### config.mk
export PLATFORM = asap7
export DESIGN_NAME = cla_share_ctrl_flat
export DESIGN_NICKNAME = d
export VERILOG_FILES = /design/src/rtl/cla_share_if.sv /design/src/rtl/cla_share_ctrl.sv /design/src/flat_wrapper.sv
export SDC_FILE = /design/constraint.sdc
export NUM_CORES = 1
export LEC_CHECK = 0
export BUFFER_PORTS_ARGS = -buffer_cell BUFx2_ASAP7_75t_R
export CAP_MARGIN = 20
export CORE_MARGIN = 2
export CORE_UTILIZATION = 45
export CORNER = WC
export CTS_CLUSTER_DIAMETER = 10
export DETAILED_ROUTE_END_ITERATION = 8
export GPL_ROUTABILITY_DRIVEN = 0
export PLACE_DENSITY = 0.78
export SLEW_MARGIN = 30
export SYNTH_ARGS = -nofsm -noshare
export SYNTH_HDL_FRONTEND = slang
export SYNTH_SLANG_ARGS = --single-unit
export TNS_END_PERCENT = 20
### constraint.sdc
# times in ps, capacitances in fF
create_clock -name clk -period 1410 [get_ports clk]
set_input_delay 70.5 -clock clk [delete_from_list [all_inputs] [get_ports clk]]
set_output_delay 70.5 -clock clk [all_outputs]
set_load 10 [all_outputs]
### src/rtl/cla_share_if.sv
// Request/grant and result bundle between two adder clients and the shared CLA controller.
// Requesters hold req with stable operands until their gnt pulse; results carry the owner id.
interface cla_share_if #(
    parameter int WIDTH = 16
);
    logic             req0;
    logic [WIDTH-1:0] a0;
    logic [WIDTH-1:0] b0;
    logic             cin0;
    logic             gnt0;
    logic             req1;
    logic [WIDTH-1:0] a1;
    logic [WIDTH-1:0] b1;
    logic             cin1;
    logic             gnt1;
    logic [WIDTH-1:0] s;
    logic             cout;
    logic             id;
    logic             done;
    logic             busy;

    modport master (
        output req0, a0, b0, cin0, req1, a1, b1, cin1,
        input  gnt0, gnt1, s, cout, id, done, busy
    );

    modport slave (
        input  req0, a0, b0, cin0, req1, a1, b1, cin1,
        output gnt0, gnt1, s, cout, id, done, busy
    );
endinterface

### src/rtl/cla_share_ctrl.sv
// Round-robin shares one 4-bit CLA slice between two requesters; done comes N cycles after gnt.
// No grants while RUN: a waiting requester keeps req high and is served at the next IDLE edge.
module cla_share_ctrl #(
    parameter int WIDTH = 16
) (
    input  logic        clk,
    input  logic        rst,
    cla_share_if.slave  bus
);
    localparam int N  = WIDTH / 4;
    localparam int IW = (N > 1) ? $clog2(N) : 1;
    localparam logic [WIDTH-1:0] NIB_MASK = WIDTH'(4'hF);

    typedef enum logic {IDLE, RUN} state_t;

    state_t           state_q, state_d;
    logic [WIDTH-1:0] opa_q, opa_d, opb_q, opb_d, ws_q, ws_d, s_q, s_d;
    logic [IW-1:0]    idx_q, idx_d;
    logic             carry_q, carry_d, owner_q, owner_d, lp_q, lp_d;
    logic             cout_q, cout_d, id_q, id_d, done_q, done_d;
    logic             gnt0_q, gnt0_d, gnt1_q, gnt1_d;

    logic [3:0]       na, nb, g, p, nsum;
    logic [4:0]       c;
    logic [IW+1:0]    sh;
    logic             win;

    // Flattened lookahead over the nibble selected by idx.
    always_comb begin
        sh   = {idx_q, 2'b00};
        na   = 4'(opa_q >> sh);
        nb   = 4'(opb_q >> sh);
        g    = na & nb;
        p    = na ^ nb;
        c[0] = carry_q;
        c[1] = g[0] | (p[0] & c[0]);
        c[2] = g[1] | (p[1] & g[0]) | (p[1] & p[0] & c[0]);
        c[3] = g[2] | (p[2] & g[1]) | (p[2] & p[1] & g[0]) | (p[2] & p[1] & p[0] & c[0]);
        c[4] = g[3] | (p[3] & g[2]) | (p[3] & p[2] & g[1]) | (p[3] & p[2] & p[1] & g[0])
             | (&p & c[0]);
        nsum = p ^ c[3:0];
    end

    always_comb begin
        state_d = state_q;
        opa_d   = opa_q;
        opb_d   = opb_q;
        ws_d    = ws_q;
        s_d     = s_q;
        idx_d   = idx_q;
        carry_d = carry_q;
        owner_d = owner_q;
        lp_d    = lp_q;
        cout_d  = cout_q;
        id_d    = id_q;
        done_d  = 1'b0;
        gnt0_d  = 1'b0;
        gnt1_d  = 1'b0;
        win     = 1'b0;
        case (state_q)
            IDLE: begin
                if (bus.req0 || bus.req1) begin
                    // On a tie the requester not served last wins.
                    win     = (bus.req0 && bus.req1) ? ~lp_q : bus.req1;
                    opa_d   = win ? bus.a1   : bus.a0;
                    opb_d   = win ? bus.b1   : bus.b0;
                    carry_d = win ? bus.cin1 : bus.cin0;
                    owner_d = win;
                    lp_d    = win;
                    idx_d   = '0;
                    gnt0_d  = ~win;
                    gnt1_d  = win;
                    state_d = RUN;
                end
            end
            RUN: begin
                ws_d    = (ws_q & ~(NIB_MASK << sh)) | (WIDTH'(nsum) << sh);
                carry_d = c[4];
                idx_d   = idx_q + IW'(1);
                if (idx_q == IW'(N - 1)) begin
                    s_d     = ws_d;
                    cout_d  = c[4];
                    id_d    = owner_q;
                    done_d  = 1'b1;
                    idx_d   = '0;
                    state_d = IDLE;
                end
            end
            default: state_d = IDLE;
        endcase
    end

    always_ff @(posedge clk or posedge rst) begin
        if (rst) begin
            state_q <= IDLE;
            opa_q   <= '0;
            opb_q   <= '0;
            ws_q    <= '0;
            s_q     <= '0;
            idx_q   <= '0;
            carry_q <= 1'b0;
            owner_q <= 1'b0;
            lp_q    <= 1'b1;
            cout_q  <= 1'b0;
            id_q    <= 1'b0;
            done_q  <= 1'b0;
            gnt0_q  <= 1'b0;
            gnt1_q  <= 1'b0;
        end else begin
            state_q <= state_d;
            opa_q   <= opa_d;
            opb_q   <= opb_d;
            ws_q    <= ws_d;
            s_q     <= s_d;
            idx_q   <= idx_d;
            carry_q <= carry_d;
            owner_q <= owner_d;
            lp_q    <= lp_d;
            cout_q  <= cout_d;
            id_q    <= id_d;
            done_q  <= done_d;
            gnt0_q  <= gnt0_d;
            gnt1_q  <= gnt1_d;
        end
    end

    assign bus.gnt0 = gnt0_q;
    assign bus.gnt1 = gnt1_q;
    assign bus.s    = s_q;
    assign bus.cout = cout_q;
    assign bus.id   = id_q;
    assign bus.done = done_q;
    assign bus.busy = (state_q == RUN);
endmodule
### src/flat_wrapper.sv
// flat-port wrapper written by rule: the top's interface ports become plain ports
module cla_share_ctrl_flat 
#(
    parameter int WIDTH = 16
)
  (clk, rst, bus_req0, bus_a0, bus_b0, bus_cin0, bus_req1, bus_a1, bus_b1, bus_cin1, bus_gnt0, bus_gnt1, bus_s, bus_cout, bus_id, bus_done, bus_busy);
  cla_share_if #(.WIDTH(WIDTH)) bus_i ();
  input  logic clk;
  input  logic rst;
  input wire logic [$bits(bus_i.req0)-1:0] bus_req0;
  input wire logic [$bits(bus_i.a0)-1:0] bus_a0;
  input wire logic [$bits(bus_i.b0)-1:0] bus_b0;
  input wire logic [$bits(bus_i.cin0)-1:0] bus_cin0;
  input wire logic [$bits(bus_i.req1)-1:0] bus_req1;
  input wire logic [$bits(bus_i.a1)-1:0] bus_a1;
  input wire logic [$bits(bus_i.b1)-1:0] bus_b1;
  input wire logic [$bits(bus_i.cin1)-1:0] bus_cin1;
  output wire logic [$bits(bus_i.gnt0)-1:0] bus_gnt0;
  output wire logic [$bits(bus_i.gnt1)-1:0] bus_gnt1;
  output wire logic [$bits(bus_i.s)-1:0] bus_s;
  output wire logic [$bits(bus_i.cout)-1:0] bus_cout;
  output wire logic [$bits(bus_i.id)-1:0] bus_id;
  output wire logic [$bits(bus_i.done)-1:0] bus_done;
  output wire logic [$bits(bus_i.busy)-1:0] bus_busy;
  assign bus_i.req0 = bus_req0;
  assign bus_i.a0 = bus_a0;
  assign bus_i.b0 = bus_b0;
  assign bus_i.cin0 = bus_cin0;
  assign bus_i.req1 = bus_req1;
  assign bus_i.a1 = bus_a1;
  assign bus_i.b1 = bus_b1;
  assign bus_i.cin1 = bus_cin1;
  assign bus_gnt0 = bus_i.gnt0;
  assign bus_gnt1 = bus_i.gnt1;
  assign bus_s = bus_i.s;
  assign bus_cout = bus_i.cout;
  assign bus_id = bus_i.id;
  assign bus_done = bus_i.done;
  assign bus_busy = bus_i.busy;
  cla_share_ctrl #(.WIDTH(WIDTH)) u_core (.clk(clk), .rst(rst), .bus(bus_i));
endmodule
Word-level counts from Yosys, hierarchy flattened
Index checks and enable logic that the tools add are counted.
- bits in registers: 75
- input port bits: 70
- output and inout port bits: 22
- multiplexer cells: 18
- bitwise operators: 34
- $add $sub $neg: 1
- reductions and logical operators: 5
- shift operators: 4
- equality and inequality tests: 2
- operator list (kind ; count):
    two-way mux 16 bit ; 2
    right shift 16 x 4 -> 4 bit ; 2
    bitwise AND 16 bit ; 1
    NOT 16 bit ; 1
    bitwise OR 16 bit ; 1
    left shift 4 x 4 -> 16 bit ; 1
    left shift 4 x 4 -> 16 bit (first input constant) ; 1
    bitwise AND 1 bit ; 15
    two-way mux 1 bit ; 11
    bitwise OR 1 bit ; 10
    XOR 4 bit ; 2
    bitwise AND 4 bit ; 1
    two-way mux 2 bit ; 2
    one-hot mux 1 bit (2 select lines) ; 2
    one-hot mux 2 bit (2 select lines) ; 1
    AND reduction 2 bit ; 2
    AND reduction 4 bit ; 1
    NOT 1 bit ; 3
    adder 2 x 1 -> 2 bit (second input constant) ; 1
    == test 2 bit (second input constant) ; 1
    inequality test 2 x 1 -> 1 bit (second input constant) ; 1
    logical AND 1 bit ; 1
    logical OR 1 bit ; 1

Longest topological paths before layout
Gate-level depths: netlist of the first run.
- depth in word-level cells: 9
- mapped depth: 11
- depth with buffers taken out: 8

Worst setup path after synthesis of the first run
Ideal clock, no wire load.
- kind: register -> register
- start: reg u_core.idx_q[1]
- end: reg u_core.ws_q[5]
- arrival: 533.5 ps
- library setup time: 35.3 ps
- cell stages (with the launch flop): 9
- slack: 841.3 ps
- period minus slack after synthesis: 568.7 ps
- cell sequence: DFFASRHQNx1 BUFx6f BUFx6f OA211x2 AO21x1 BUFx6f FAx1 FAx1 OA21x2
- longest elaborated chain between the ends: 7
- elaborated cells between the ends (all ways): 12
- RTL lines (what ; line ; RTL):
    start: declaration ; cla_share_ctrl.sv:18 ; logic [IW-1:0] idx_q, idx_d;
    start signal: assignment ; cla_share_ctrl.sv:115 ; idx_q <= idx_d;
    right shift 16 x 4 -> 4 bit (on tied branches) ; cla_share_ctrl.sv:31, cla_share_ctrl.sv:32 ;
    XOR 4 bit ; cla_share_ctrl.sv:34 ; p = na ^ nb;
    bitwise AND 1 bit ; cla_share_ctrl.sv:36 ; c[1] = g[0] | (p[0] & c[0]);
    bitwise OR 1 bit ; cla_share_ctrl.sv:36 ;
    XOR 4 bit ; cla_share_ctrl.sv:41 ; nsum = p ^ c[3:0];
    left shift 4 x 4 -> 16 bit ; cla_share_ctrl.sv:77 ; ws_d = (ws_q & ~(NIB_MASK << sh)) | (WIDTH'(nsum) << sh);
    bitwise OR 16 bit * ; cla_share_ctrl.sv:77 ;
    end signal: assignment ; cla_share_ctrl.sv:113 ; ws_q <= ws_d;
    end: declaration ; cla_share_ctrl.sv:17 ; logic [WIDTH-1:0] opa_q, opa_d, opb_q, opb_d, ws_q, ws_d, s_q, s_d;
Every way passes the cells marked *; elsewhere a longest branch is shown, timed or not.
A chain may end at the register's enable or synchronous reset.

Worst setup path after layout of the first run
- start: reg u_core.idx_q[0]
- end: reg u_core.s_q[13] (netlist: u_core.bus.s[13])
- longest elaborated chain between the ends: 7
- elaborated cells between the ends (all ways): 14
- RTL lines (what ; line ; RTL):
    right shift 16 x 4 -> 4 bit (on tied branches) ; cla_share_ctrl.sv:31, cla_share_ctrl.sv:32 ;
    XOR 4 bit ; cla_share_ctrl.sv:34 ;
    bitwise AND 1 bit ; cla_share_ctrl.sv:36 ;
    bitwise OR 1 bit ; cla_share_ctrl.sv:36 ;
    XOR 4 bit ; cla_share_ctrl.sv:41 ;
    left shift 4 x 4 -> 16 bit ; cla_share_ctrl.sv:77 ;
    bitwise OR 16 bit ; cla_share_ctrl.sv:77 ;
    end signal: assignment ; cla_share_ctrl.sv:99 ; s_q <= '0;
    end signal: assignment ; cla_share_ctrl.sv:114 ; s_q <= s_d;
    end: declaration ; cla_share_ctrl.sv:17 ;
Several ways; a longest one is shown, not always the timed one.

==> metrics, run 1 <==
Clk pwr share=9.8%; Post-Place Cells=639; drt pass-1 iters=2; CP arrival=778 ps; Setup crit start kind=flip-flop; WL per Instance=1.73 um; Fin Setup TNS=0 ps; combinational power share=between 50% and 60%; worst hold path class=input pin to asynchronous set/reset pin; Vias/cell=6.14; Synth top area share=45.2%; DRC Markers=0; Final Hold Vio Count=0; Syn Area/Cell=0.142 um2; Overall Power=between 0.3 and 0.4 mW; Clock Pin Slew Worst Setup and Hold Paths=33 ps; WL M4=110 um; FFs w/ async S/R, synth=between 90% and 100%; area grow syn2layout=19.6%; total wire length=1130 um; core footprint=130 um2; kind of critical path=flip-flop to flip-flop; Internal=0.178 mW; Num CTS Buffers=9; largest buffer count on any clock path=2; H-tree depth=3; cts hold-fix bufs=0; library cells used by synthesis=31; first-pass GRT wire length=1870 um; CTS sink cnt=a little over 70; Least-Margin Pin Slew=roughly 210 ps; power per cell area=about 4500 nW/um2; dpl hpwl=924 um; Ys Warns=1; share of cells above drive strength 1=38.0%; Die Ht=15.5 um; top-count cell post-synth=INVx1; commonest cells in the netlist=INVx1 (72), DFFASRHQNx1 (71), NAND2x1 (65); RSZ-0062 raised after global routing=false; Slew Viols, Final=0; Seq/Total Area, Yosys=between 40% and 50%; largest net degree at the start of global routing=67; number of max-cap violations=0; Seq pwr share=32.2%; CP Data Required Time=1493 ps; Period minus WS final=695 ps; area leader, netlist=DFFASRHQNx1; M3 wire length=551 um; Max VDD drop=approximately 1200 uV; Port Buf Inserts=91; remaining antenna violation count=0; outcome=finished clean; Mapped Area=around 60 um2; Clock Latency Late Sink=just over 90 ps; Main synth FF type=DFFASRHQNx1; Initial Utilization=45.9%; num rows=42; final std cells w/o fill=655; vias in the first global route=3826; final period utilization=49.3%; CTS root buffer=BUFx4; Top-Level Pins=92; switching share of power=around 44%; Mapped Cells=between 400 and 500; CTS resizes=0; width of the chip=15.5 um; Tot GR Track Use=between 5 and 6%; M2 Wirelength=414 um; Synth area leaders=DFFASRHQNx1 (45%), NAND2x1 (9.5%), OA211x2 (8.4%), AOI21x1 (7.1%), INVx1 (5.3%); CTS tree=built; FMAX=1440 MHz; n_diodes=0; switching pwr=0.140 mW; crit-path max FO=16; Synth Register Bits=71; Worst slew margin=around a third; critical path endpoint category=flip-flop; remaining global-route overflow=0; static leakage=a little over 600 nW; nets=638; Setup-failing EPs final=0; initial DRC count=86; post-CTS setup buffer count=0; die area=240 um2; skew final=6.09 ps; Vias=4024
## registers in the layout (all words and copies together), names as in the netlist
name and count:
u_core.bus.s 16, u_core.bus.done 1, u_core.bus.id 1, u_core.lp_q 1, u_core.opa_q 16, u_core.owner_q 1
u_core.ws_q 12, u_core.bus.busy 1, u_core.bus.gnt1 1, u_core.opb_q 16, u_core.carry_q 1, u_core.bus.cout 1
u_core.bus.gnt0 1, u_core.idx_q 2
## stage by stage
stage | instance area [um2] | utilization (%) | setup slack, ps | hold WS, ps
after floorplan | 62.6 | - | 841 | 79.3
after global placement | 69.5 | 53.5 | 741 | 84.2
after detailed placement | 69.5 | 53.6 | 721 | 83.9
after CTS | 71.2 | 54.9 | 718 | 6.21
after global routing | 71.2 | 54.9 | 683 | 4.34
final | 71.2 | 54.9 | 715 | 5.14
## cell type report
class	instances	area, um2
Tap cell	84	2.45
Inverter	74	3.31
Clock inverter	4	0.335
Fill cell	686	58.6
Tie cell	71	3.11
Timing Repair Buffer	95	6.98
Sequential cell	71	26.9
Multi-Input combinational cell	244	26.8
Clock buffer	12	1.37
## cells in the final DEF (no fill, tap or decap), types with 9 or more instances in the layout
cell type / count
BUFx2: 94
NAND2x1: 65
INVx1: 70
AOI21x1: 36
AND2x2: 13
BUFx4: 9
DFFASRHQNx1: 71
TIEHIx1: 71
OA21x2: 25
OA211x2: 43
OAI21x1: 10
## power groups by stage
stage | Combinational [mW] | Sequential, mW | Clock (mW)
detailed placement | 0.185 | 0.104 | 0
global route | 0.194 | 0.104 | 0.0332
floorplan | 0.176 | 0.0997 | 0
finish | 0.185 | 0.103 | 0.0312
global placement | 0.182 | 0.104 | 0
CTS | 0.185 | 0.103 | 0.0316
## cell families after synthesis
| family | count (synthesis) | share of synthesized area [%] |
|---|---|---|
| AO/OA/AOI/OAI | 140 | 28.8 |
| other | 1 | 0.0734 |
| AND/OR/NAND/NOR | 98 | 14.5 |
| flip-flops | 71 | 45.2 |
| XOR/XNOR | 2 | 0.539 |
| adder cells (fa/ha/maj) | 4 | 1.13 |
| buffers and inverters | 103 | 9.79 |
## per-layer routing
metal | part of all wire, % | GRT usage, %
M6 | 0 | 0
M5 | 4.9 | 2.23
M2 | 37 | 12.0
M7 | 0 | 0
M4 | 9.7 | 3.08
M3 | 49 | 11.4
## final timing paths
check                                  from                to  slack, ps  cells past startpoint
max                         u_core.idx_q[0]  u_core.bus.s[13]        715                      7
min                                     rst     u_core.bus.id          5                      2
max reg2reg                 u_core.idx_q[0]  u_core.bus.s[13]        715                      7
min reg2reg                u_core.opb_q[10]  u_core.opb_q[10]         83                      1
max in group asynchronous               rst       u_core.lp_q       1203                      3
min in group clk                  bus_b1[7]   u_core.opb_q[7]         31                      4
## critical path, stage by stage, from the launching register on
cell,delay (ps)
DFFASRHQNx1,178
INVx2,76
OA211x2,83
AO21x1,52
FAx1,72
FAx1,147
NAND2x1,53
OAI21x1,24
(Power assumes the default switching activity.)
==> inputs of run 2 (changes only) <==
Settings changed: PLACE_DENSITY 0.78 to 0.81.
Clock period 1410 ps to 610 ps, I/O delays scaled along.
==> metrics, run 2 (synthesis gave the netlist of run 1 again) <==
final period utilization=91.5% (+42 points); width of the chip=15.5 um (unchanged); combinational power share=59.5% (+1.5 points); Initial Utilization=45.9% (unchanged); number of max-cap violations=0 (unchanged); WL per Instance=1.63 um (-5.8%); CP Data Required Time=667 ps (-826 ps); Clk pwr share=10.1% (+0.3 points); vias in the first global route=4182 (+9.3%); Setup crit start kind=flip-flop; skew final=5.79 ps (-0.299 ps); Overall Power=0.767 mW (+140%); die area=240 um2 (unchanged); Filler Cell Count=654 (-4.7%); RSZ-0062 raised after global routing=false; outcome=finished clean; Clock Latency Late Sink=91 ps (about the same); remaining antenna violation count=0 (unchanged); area grow syn2layout=28.8%; CTS tree=built; Final Hold Vio Count=0 (unchanged); critical path endpoint category=flip-flop; FMAX=1790 MHz (+25%); CTS root buffer=BUFx4; remaining global-route overflow=0 (unchanged); crit-path max FO=25 (+9); Num CTS Buffers=9 (unchanged); Least-Margin Pin Slew=195 ps (-15.6 ps); Max VDD drop=3060 uV (+150%); power per cell area=10000 nW/um2 (+120%); first-pass GRT wire length=1980 um (+6.1%); Die Ht=15.5 um (unchanged); Worst slew margin=38.9% (+4.9 points); total wire length=1180 um (+4.5%); Seq pwr share=30.4% (-1.8 points); Max stage delay on crit path=94 ps (-84 ps); most frequent cells in the layout=BUFx2 (164), DFFASRHQNx1 (71), TIEHIx1 (71); Slew Viols, Final=0 (unchanged); Vias/cell=5.98 (-2.6%); n_diodes=0 (unchanged); CTS resizes=0 (unchanged); largest buffer count on any clock path=2 (unchanged); H-tree depth=3 (unchanged); crit path max-delay cell type=DFFASRHQNx1; area of the multi-input gates=26.8 um2 (unchanged); final std cells w/o fill=727 (+11%); core footprint=130 um2 (unchanged); drt pass-1 iters=3 (+1); share of cells above drive strength 1=44.9% (+6.9 points); Fin Setup TNS=0 ps (unchanged); Tot GR Track Use=6.15% (+0.29 points); Period minus WS final=558 ps (-137 ps); worst hold path class=input pin to asynchronous set/reset pin; switching share of power=43.2% (-0.88 points); Clock Pin Slew Worst Setup and Hold Paths=34 ps (about the same); Post-DP Area=69.9 um2 (+0.48%); commonest non-fill, non-tap cell in the layout=BUFx2; switching pwr=0.331 mW (+140%); num rows=42 (unchanged); Final Util=59.1% (+4.2 points); Top-Level Pins=92 (unchanged); kind of critical path=flip-flop to flip-flop; Setup-failing EPs final=0 (unchanged); Vias=4349 (+8.1%); dpl hpwl=936 um (+1.3%); Internal=0.435 mW (+150%); nets=710 (+11%); Post-Place Cells=643 (+0.63%); initial DRC count=91 (+5.8%); largest net degree at the start of global routing=54 (-19%); critical path cell sequence=BUFx5, NAND2x1, OA211x2, AO21x1, FAx1, INVx1, AO211x2, AO32x1, OAI21x1; CP arrival=615 ps (-163 ps); register area=26.9 um2 (unchanged); fin area=76.7 um2 (+7.7%); CTS sink cnt=71 (unchanged); Port Buf Inserts=91 (unchanged); DRC Markers=0 (unchanged); static leakage=716 nW (+17%)
run 2: changes by cell type in the layout (fill, tap and decap cells not counted), sizes merged:
cell	before	now
INV	78	77
BUF	107	180
run 2: metal layers:
layer | part of all wire (%) | wire length [um] | global-route usage (%)
M4 | 10 | 124 | 2.96
M7 | 0 | 0 | 0
M2 | 36 | 431 | 12.5
M6 | 0 | 0 | 0
M5 | 4.9 | 58 | 2.38
M3 | 48 | 570 | 12.2
run 2: through the flow:
stage / hold slack (ps) / setup WS (ps)
2_1_floorplan: 52.1 / 41.3
3_3_place_gp: 84.3 / 46.6
3_5_place_dp: 84.6 / 29.2
4_1_cts: 0.0829 / 24.6
5_1_grt: 7.03 / 26.5
6_report: 4.20 / 51.7
run 2: what timing repair did:
| item | 4_1_cts | 5_1_grt |
|---|---|---|
| setup endpoints to repair | 0 | 1 |
| hold endpoints to repair | 82 | 1 |
| setup buffers | 0 | 1 |
| hold buffers | 66 | 1 |
run 2: cell type report:
class | instances | share of cell area (%)
Clock buffer | 13 | 2.09
Clock inverter | 3 | 0.342
Inverter | 74 | 4.33
Multi-Input combinational cell | 244 | 34.9
Sequential cell | 71 | 35.1
Tap cell | 84 | 3.19
Tie cell | 71 | 4.05
Timing Repair Buffer | 167 | 16.0
run 2: final timing paths:
kind,end,slack [ps],from,cells past startpoint
setup reg to reg,u_core.bus.s[15],52,u_core.idx_q[1],9
hold / removal,u_core.bus.gnt1,4,rst,3
min in group clk,u_core.idx_q[0],17,bus_req1,4
hold reg to reg,u_core.opb_q[5],82,u_core.opb_q[5],1
max in group asynchronous,u_core.opb_q[12],444,rst,4
setup / recovery,u_core.bus.s[15],52,u_core.idx_q[1],9
run 2: power by group through the flow:
stage / Sequential, mW / Combinational [mW] / Clock [mW]
2_1_floorplan: 0.230 / 0.406 / 0
3_3_place_gp: 0.236 / 0.429 / 0
3_5_place_dp: 0.237 / 0.435 / 0
4_1_cts: 0.234 / 0.451 / 0.0784
5_1_grt: 0.237 / 0.480 / 0.0826
6_report: 0.233 / 0.456 / 0.0776
run 2: worst max-delay path, delay by kind of cell (launching register included):
kind                     cells  cell delay, ps
AO/OA/AOI/OAI                5             237
buffers and inverters        2              95
flip-flops                   1              94
adder cells (fa/ha/maj)      1              74
AND/OR/NAND/NOR              1              19
==> inputs of run 3 (changes only) <==
Settings changed: PLACE_DENSITY 0.81 to 0.78.
Clock period 610 ps to 650 ps, I/O delays scaled along.
==> metrics, run 3 (synthesis gave the netlist of run 1 again) <==
outcome=finished clean; CP arrival=687 ps (+72 ps); post-CTS setup buffer count=0 (unchanged); CP Data Required Time=730 ps (+63 ps); GRT M3 Usage=12.5% (+0.27 points); critical path endpoint category=flip-flop; Reg2Reg Capture Point=u_core.bus.s[13]; register area=26.9 um2 (unchanged); remaining global-route overflow=0 (unchanged); Filler Cell Count=638 (-2.4%); H-tree depth=3 (unchanged); n_diodes=0 (unchanged); Setup crit start kind=flip-flop; number of max-cap violations=0 (unchanged); Die Ht=15.5 um (unchanged); hold path start=bus_b0[13]; RSZ-0062 raised after global routing=false; final std cells w/o fill=725 (-0.28%); CP bufs+invs=1 (-1); switching pwr=0.308 mW (-7.1%); Tot GR Track Use=6.10% (-0.043 points); remaining antenna violation count=0 (unchanged); busiest grt layer=M3; final period utilization=93.4% (+1.9 points); Period minus WS final=607 ps (+48.9 ps); Max stage delay on crit path=158 ps (+64 ps); width of the chip=15.5 um (unchanged); worst hold path class=input pin to flip-flop; static leakage=707 nW (-1.3%); crit path max-delay cell type=FAx1; Max VDD drop=2950 uV (-3.5%); most frequent cells in the layout=BUFx2 (160), DFFASRHQNx1 (71), TIEHIx1 (71); crit-path max FO=19 (-24%); kind of critical path=flip-flop to flip-flop; num rows=42 (unchanged); Slew Viols, Final=0 (unchanged); Num CTS Buffers=9 (unchanged); CTS tree=built; dpl hpwl=956 um (+2.1%); first-pass GRT wire length=1950 um (-1.4%); WL per Instance=1.66 um (+2.1%); Clock Latency Late Sink=90 ps (about the same); drt pass-1 iters=4 (+1); M2 GRT Util=11.7% (-0.76 points); Post-Place Cells=643 (unchanged); initial DRC count=94 (+3.3%); Clk pwr share=9.5% (-0.6 points); Least-Margin Pin Slew=200 ps (+4.36 ps); Worst R2R Setup Slack=43 ps (-9 ps); Worst slew margin=37.6% (-1.4 points); Final Hold Vio Count=0 (unchanged); largest buffer count on any clock path=2 (unchanged); combinational power share=59.2% (-0.3 points); Hold EP=u_core.opb_q[13]; DRC Markers=0 (unchanged); Vias=4321 (-0.64%); Top-Level Pins=92 (unchanged); share of cells above drive strength 1=44.8% (-0.17 points); critical path cell sequence=BUFx6f, NAND2x1, OA211x2, AO21x1, FAx1, FAx1, NAND2x1, OAI21x1; die area=240 um2 (unchanged); CTS sink cnt=71 (unchanged); vias in the first global route=4137 (-1.1%); Port Buf Inserts=91 (unchanged); total wire length=1210 um (+1.9%); area grow syn2layout=29.1%; Setup-failing EPs final=0 (unchanged); Clock Pin Slew Worst Setup and Hold Paths=33 ps (about the same); core footprint=130 um2 (unchanged); switching share of power=43.6% (+0.40 points); largest net degree at the start of global routing=48 (-11%); Fin Setup TNS=0 ps (unchanged); Seq pwr share=31.2% (+0.8 points); Internal=0.398 mW (-8.6%); cell count of the worst reg-to-reg path=8 (-1); Hold Path Stages=4; FMAX=1650 MHz (-8.1%); CTS root buffer=BUFx4; power per cell area=9190 nW/um2 (-8.1%); area of the multi-input gates=26.8 um2 (unchanged); nets=709 (-0.14%); M4 usage=2.91% (-0.049 points); skew final=6.20 ps (+0.404 ps); Top delay family on crit path=adder cells; commonest non-fill, non-tap cell in the layout=BUFx2; Initial Utilization=45.9% (unchanged); worst r2r src=u_core.idx_q[1]; Vias/cell=5.96 (-0.37%)
## run 3: worst max-delay path by stage
stage	startpoint	to	slack [ps]	depth (start not counted)
2_1_floorplan	u_core.idx_q[1]	u_core.ws_q[5]	81	8
3_3_place_gp	u_core.idx_q[1]	u_core.bus.s[13]	71	8
3_5_place_dp	u_core.idx_q[1]	u_core.bus.s[13]	54	8
4_1_cts	u_core.idx_q[1]	u_core.bus.s[13]	48	8
5_1_grt	u_core.idx_q[1]	u_core.bus.s[13]	19	8
6_report	u_core.idx_q[1]	u_core.bus.s[13]	43	8
## run 3: through the flow
step	hold WS [ps]	util (%)	instance area (um2)	total power [mW]	worst slack, ps
2_1_floorplan	54.1	-	62.6	0.597	81.3
4_1_cts	0.0693	58.0	75.2	0.707	48.4
5_1_grt	0.0303	59.2	76.9	0.734	19.2
3_3_place_gp	84.0	53.8	69.9	0.624	71.4
3_5_place_dp	84.4	53.8	69.9	0.632	53.5
6_report	3.27	59.2	76.9	0.706	42.8
## run 3: worst register-to-register path, stage delays in order (launching register included)
cell and delay (ps):
DFFASRHQNx1 119, BUFx6f 55, NAND2x1 18, OA211x2 53, AO21x1 48, FAx1 69
FAx1 158, NAND2x1 55, OAI21x1 24
## run 3: power by group through the flow
| stage | Clock [mW] | Sequential, mW | Combinational [mW] |
|---|---|---|---|
| after floorplan | 0 | 0.216 | 0.381 |
| after global placement | 0 | 0.223 | 0.401 |
| after detailed placement | 0 | 0.224 | 0.408 |
| after CTS | 0.0684 | 0.221 | 0.417 |
| after global routing | 0.0718 | 0.224 | 0.438 |
| final | 0.0674 | 0.221 | 0.418 |
## run 3: layout make-up
cell class	instances	share of cell area (%)
multi-input combinational	244	34.8
clock inverter	2	0.209
tap	84	3.19
inverter	74	4.30
tie	71	4.04
timing repair buffer	166	16.4
clock buffer	13	2.01
sequential	71	35.0
## run 3: per-layer routing
metal,vias up,wire length [um]
M7,-,0
M6,0,0
M5,0,66
M4,52,108
M3,186,600
M2,2350,429
M1,1733,-
## run 3: repair_timing
item / 4_1_cts / 5_1_grt
endpoints found under the hold margin: 78 / 18
hold buffers: 50 / 13
gates resized for setup: 0 / 0
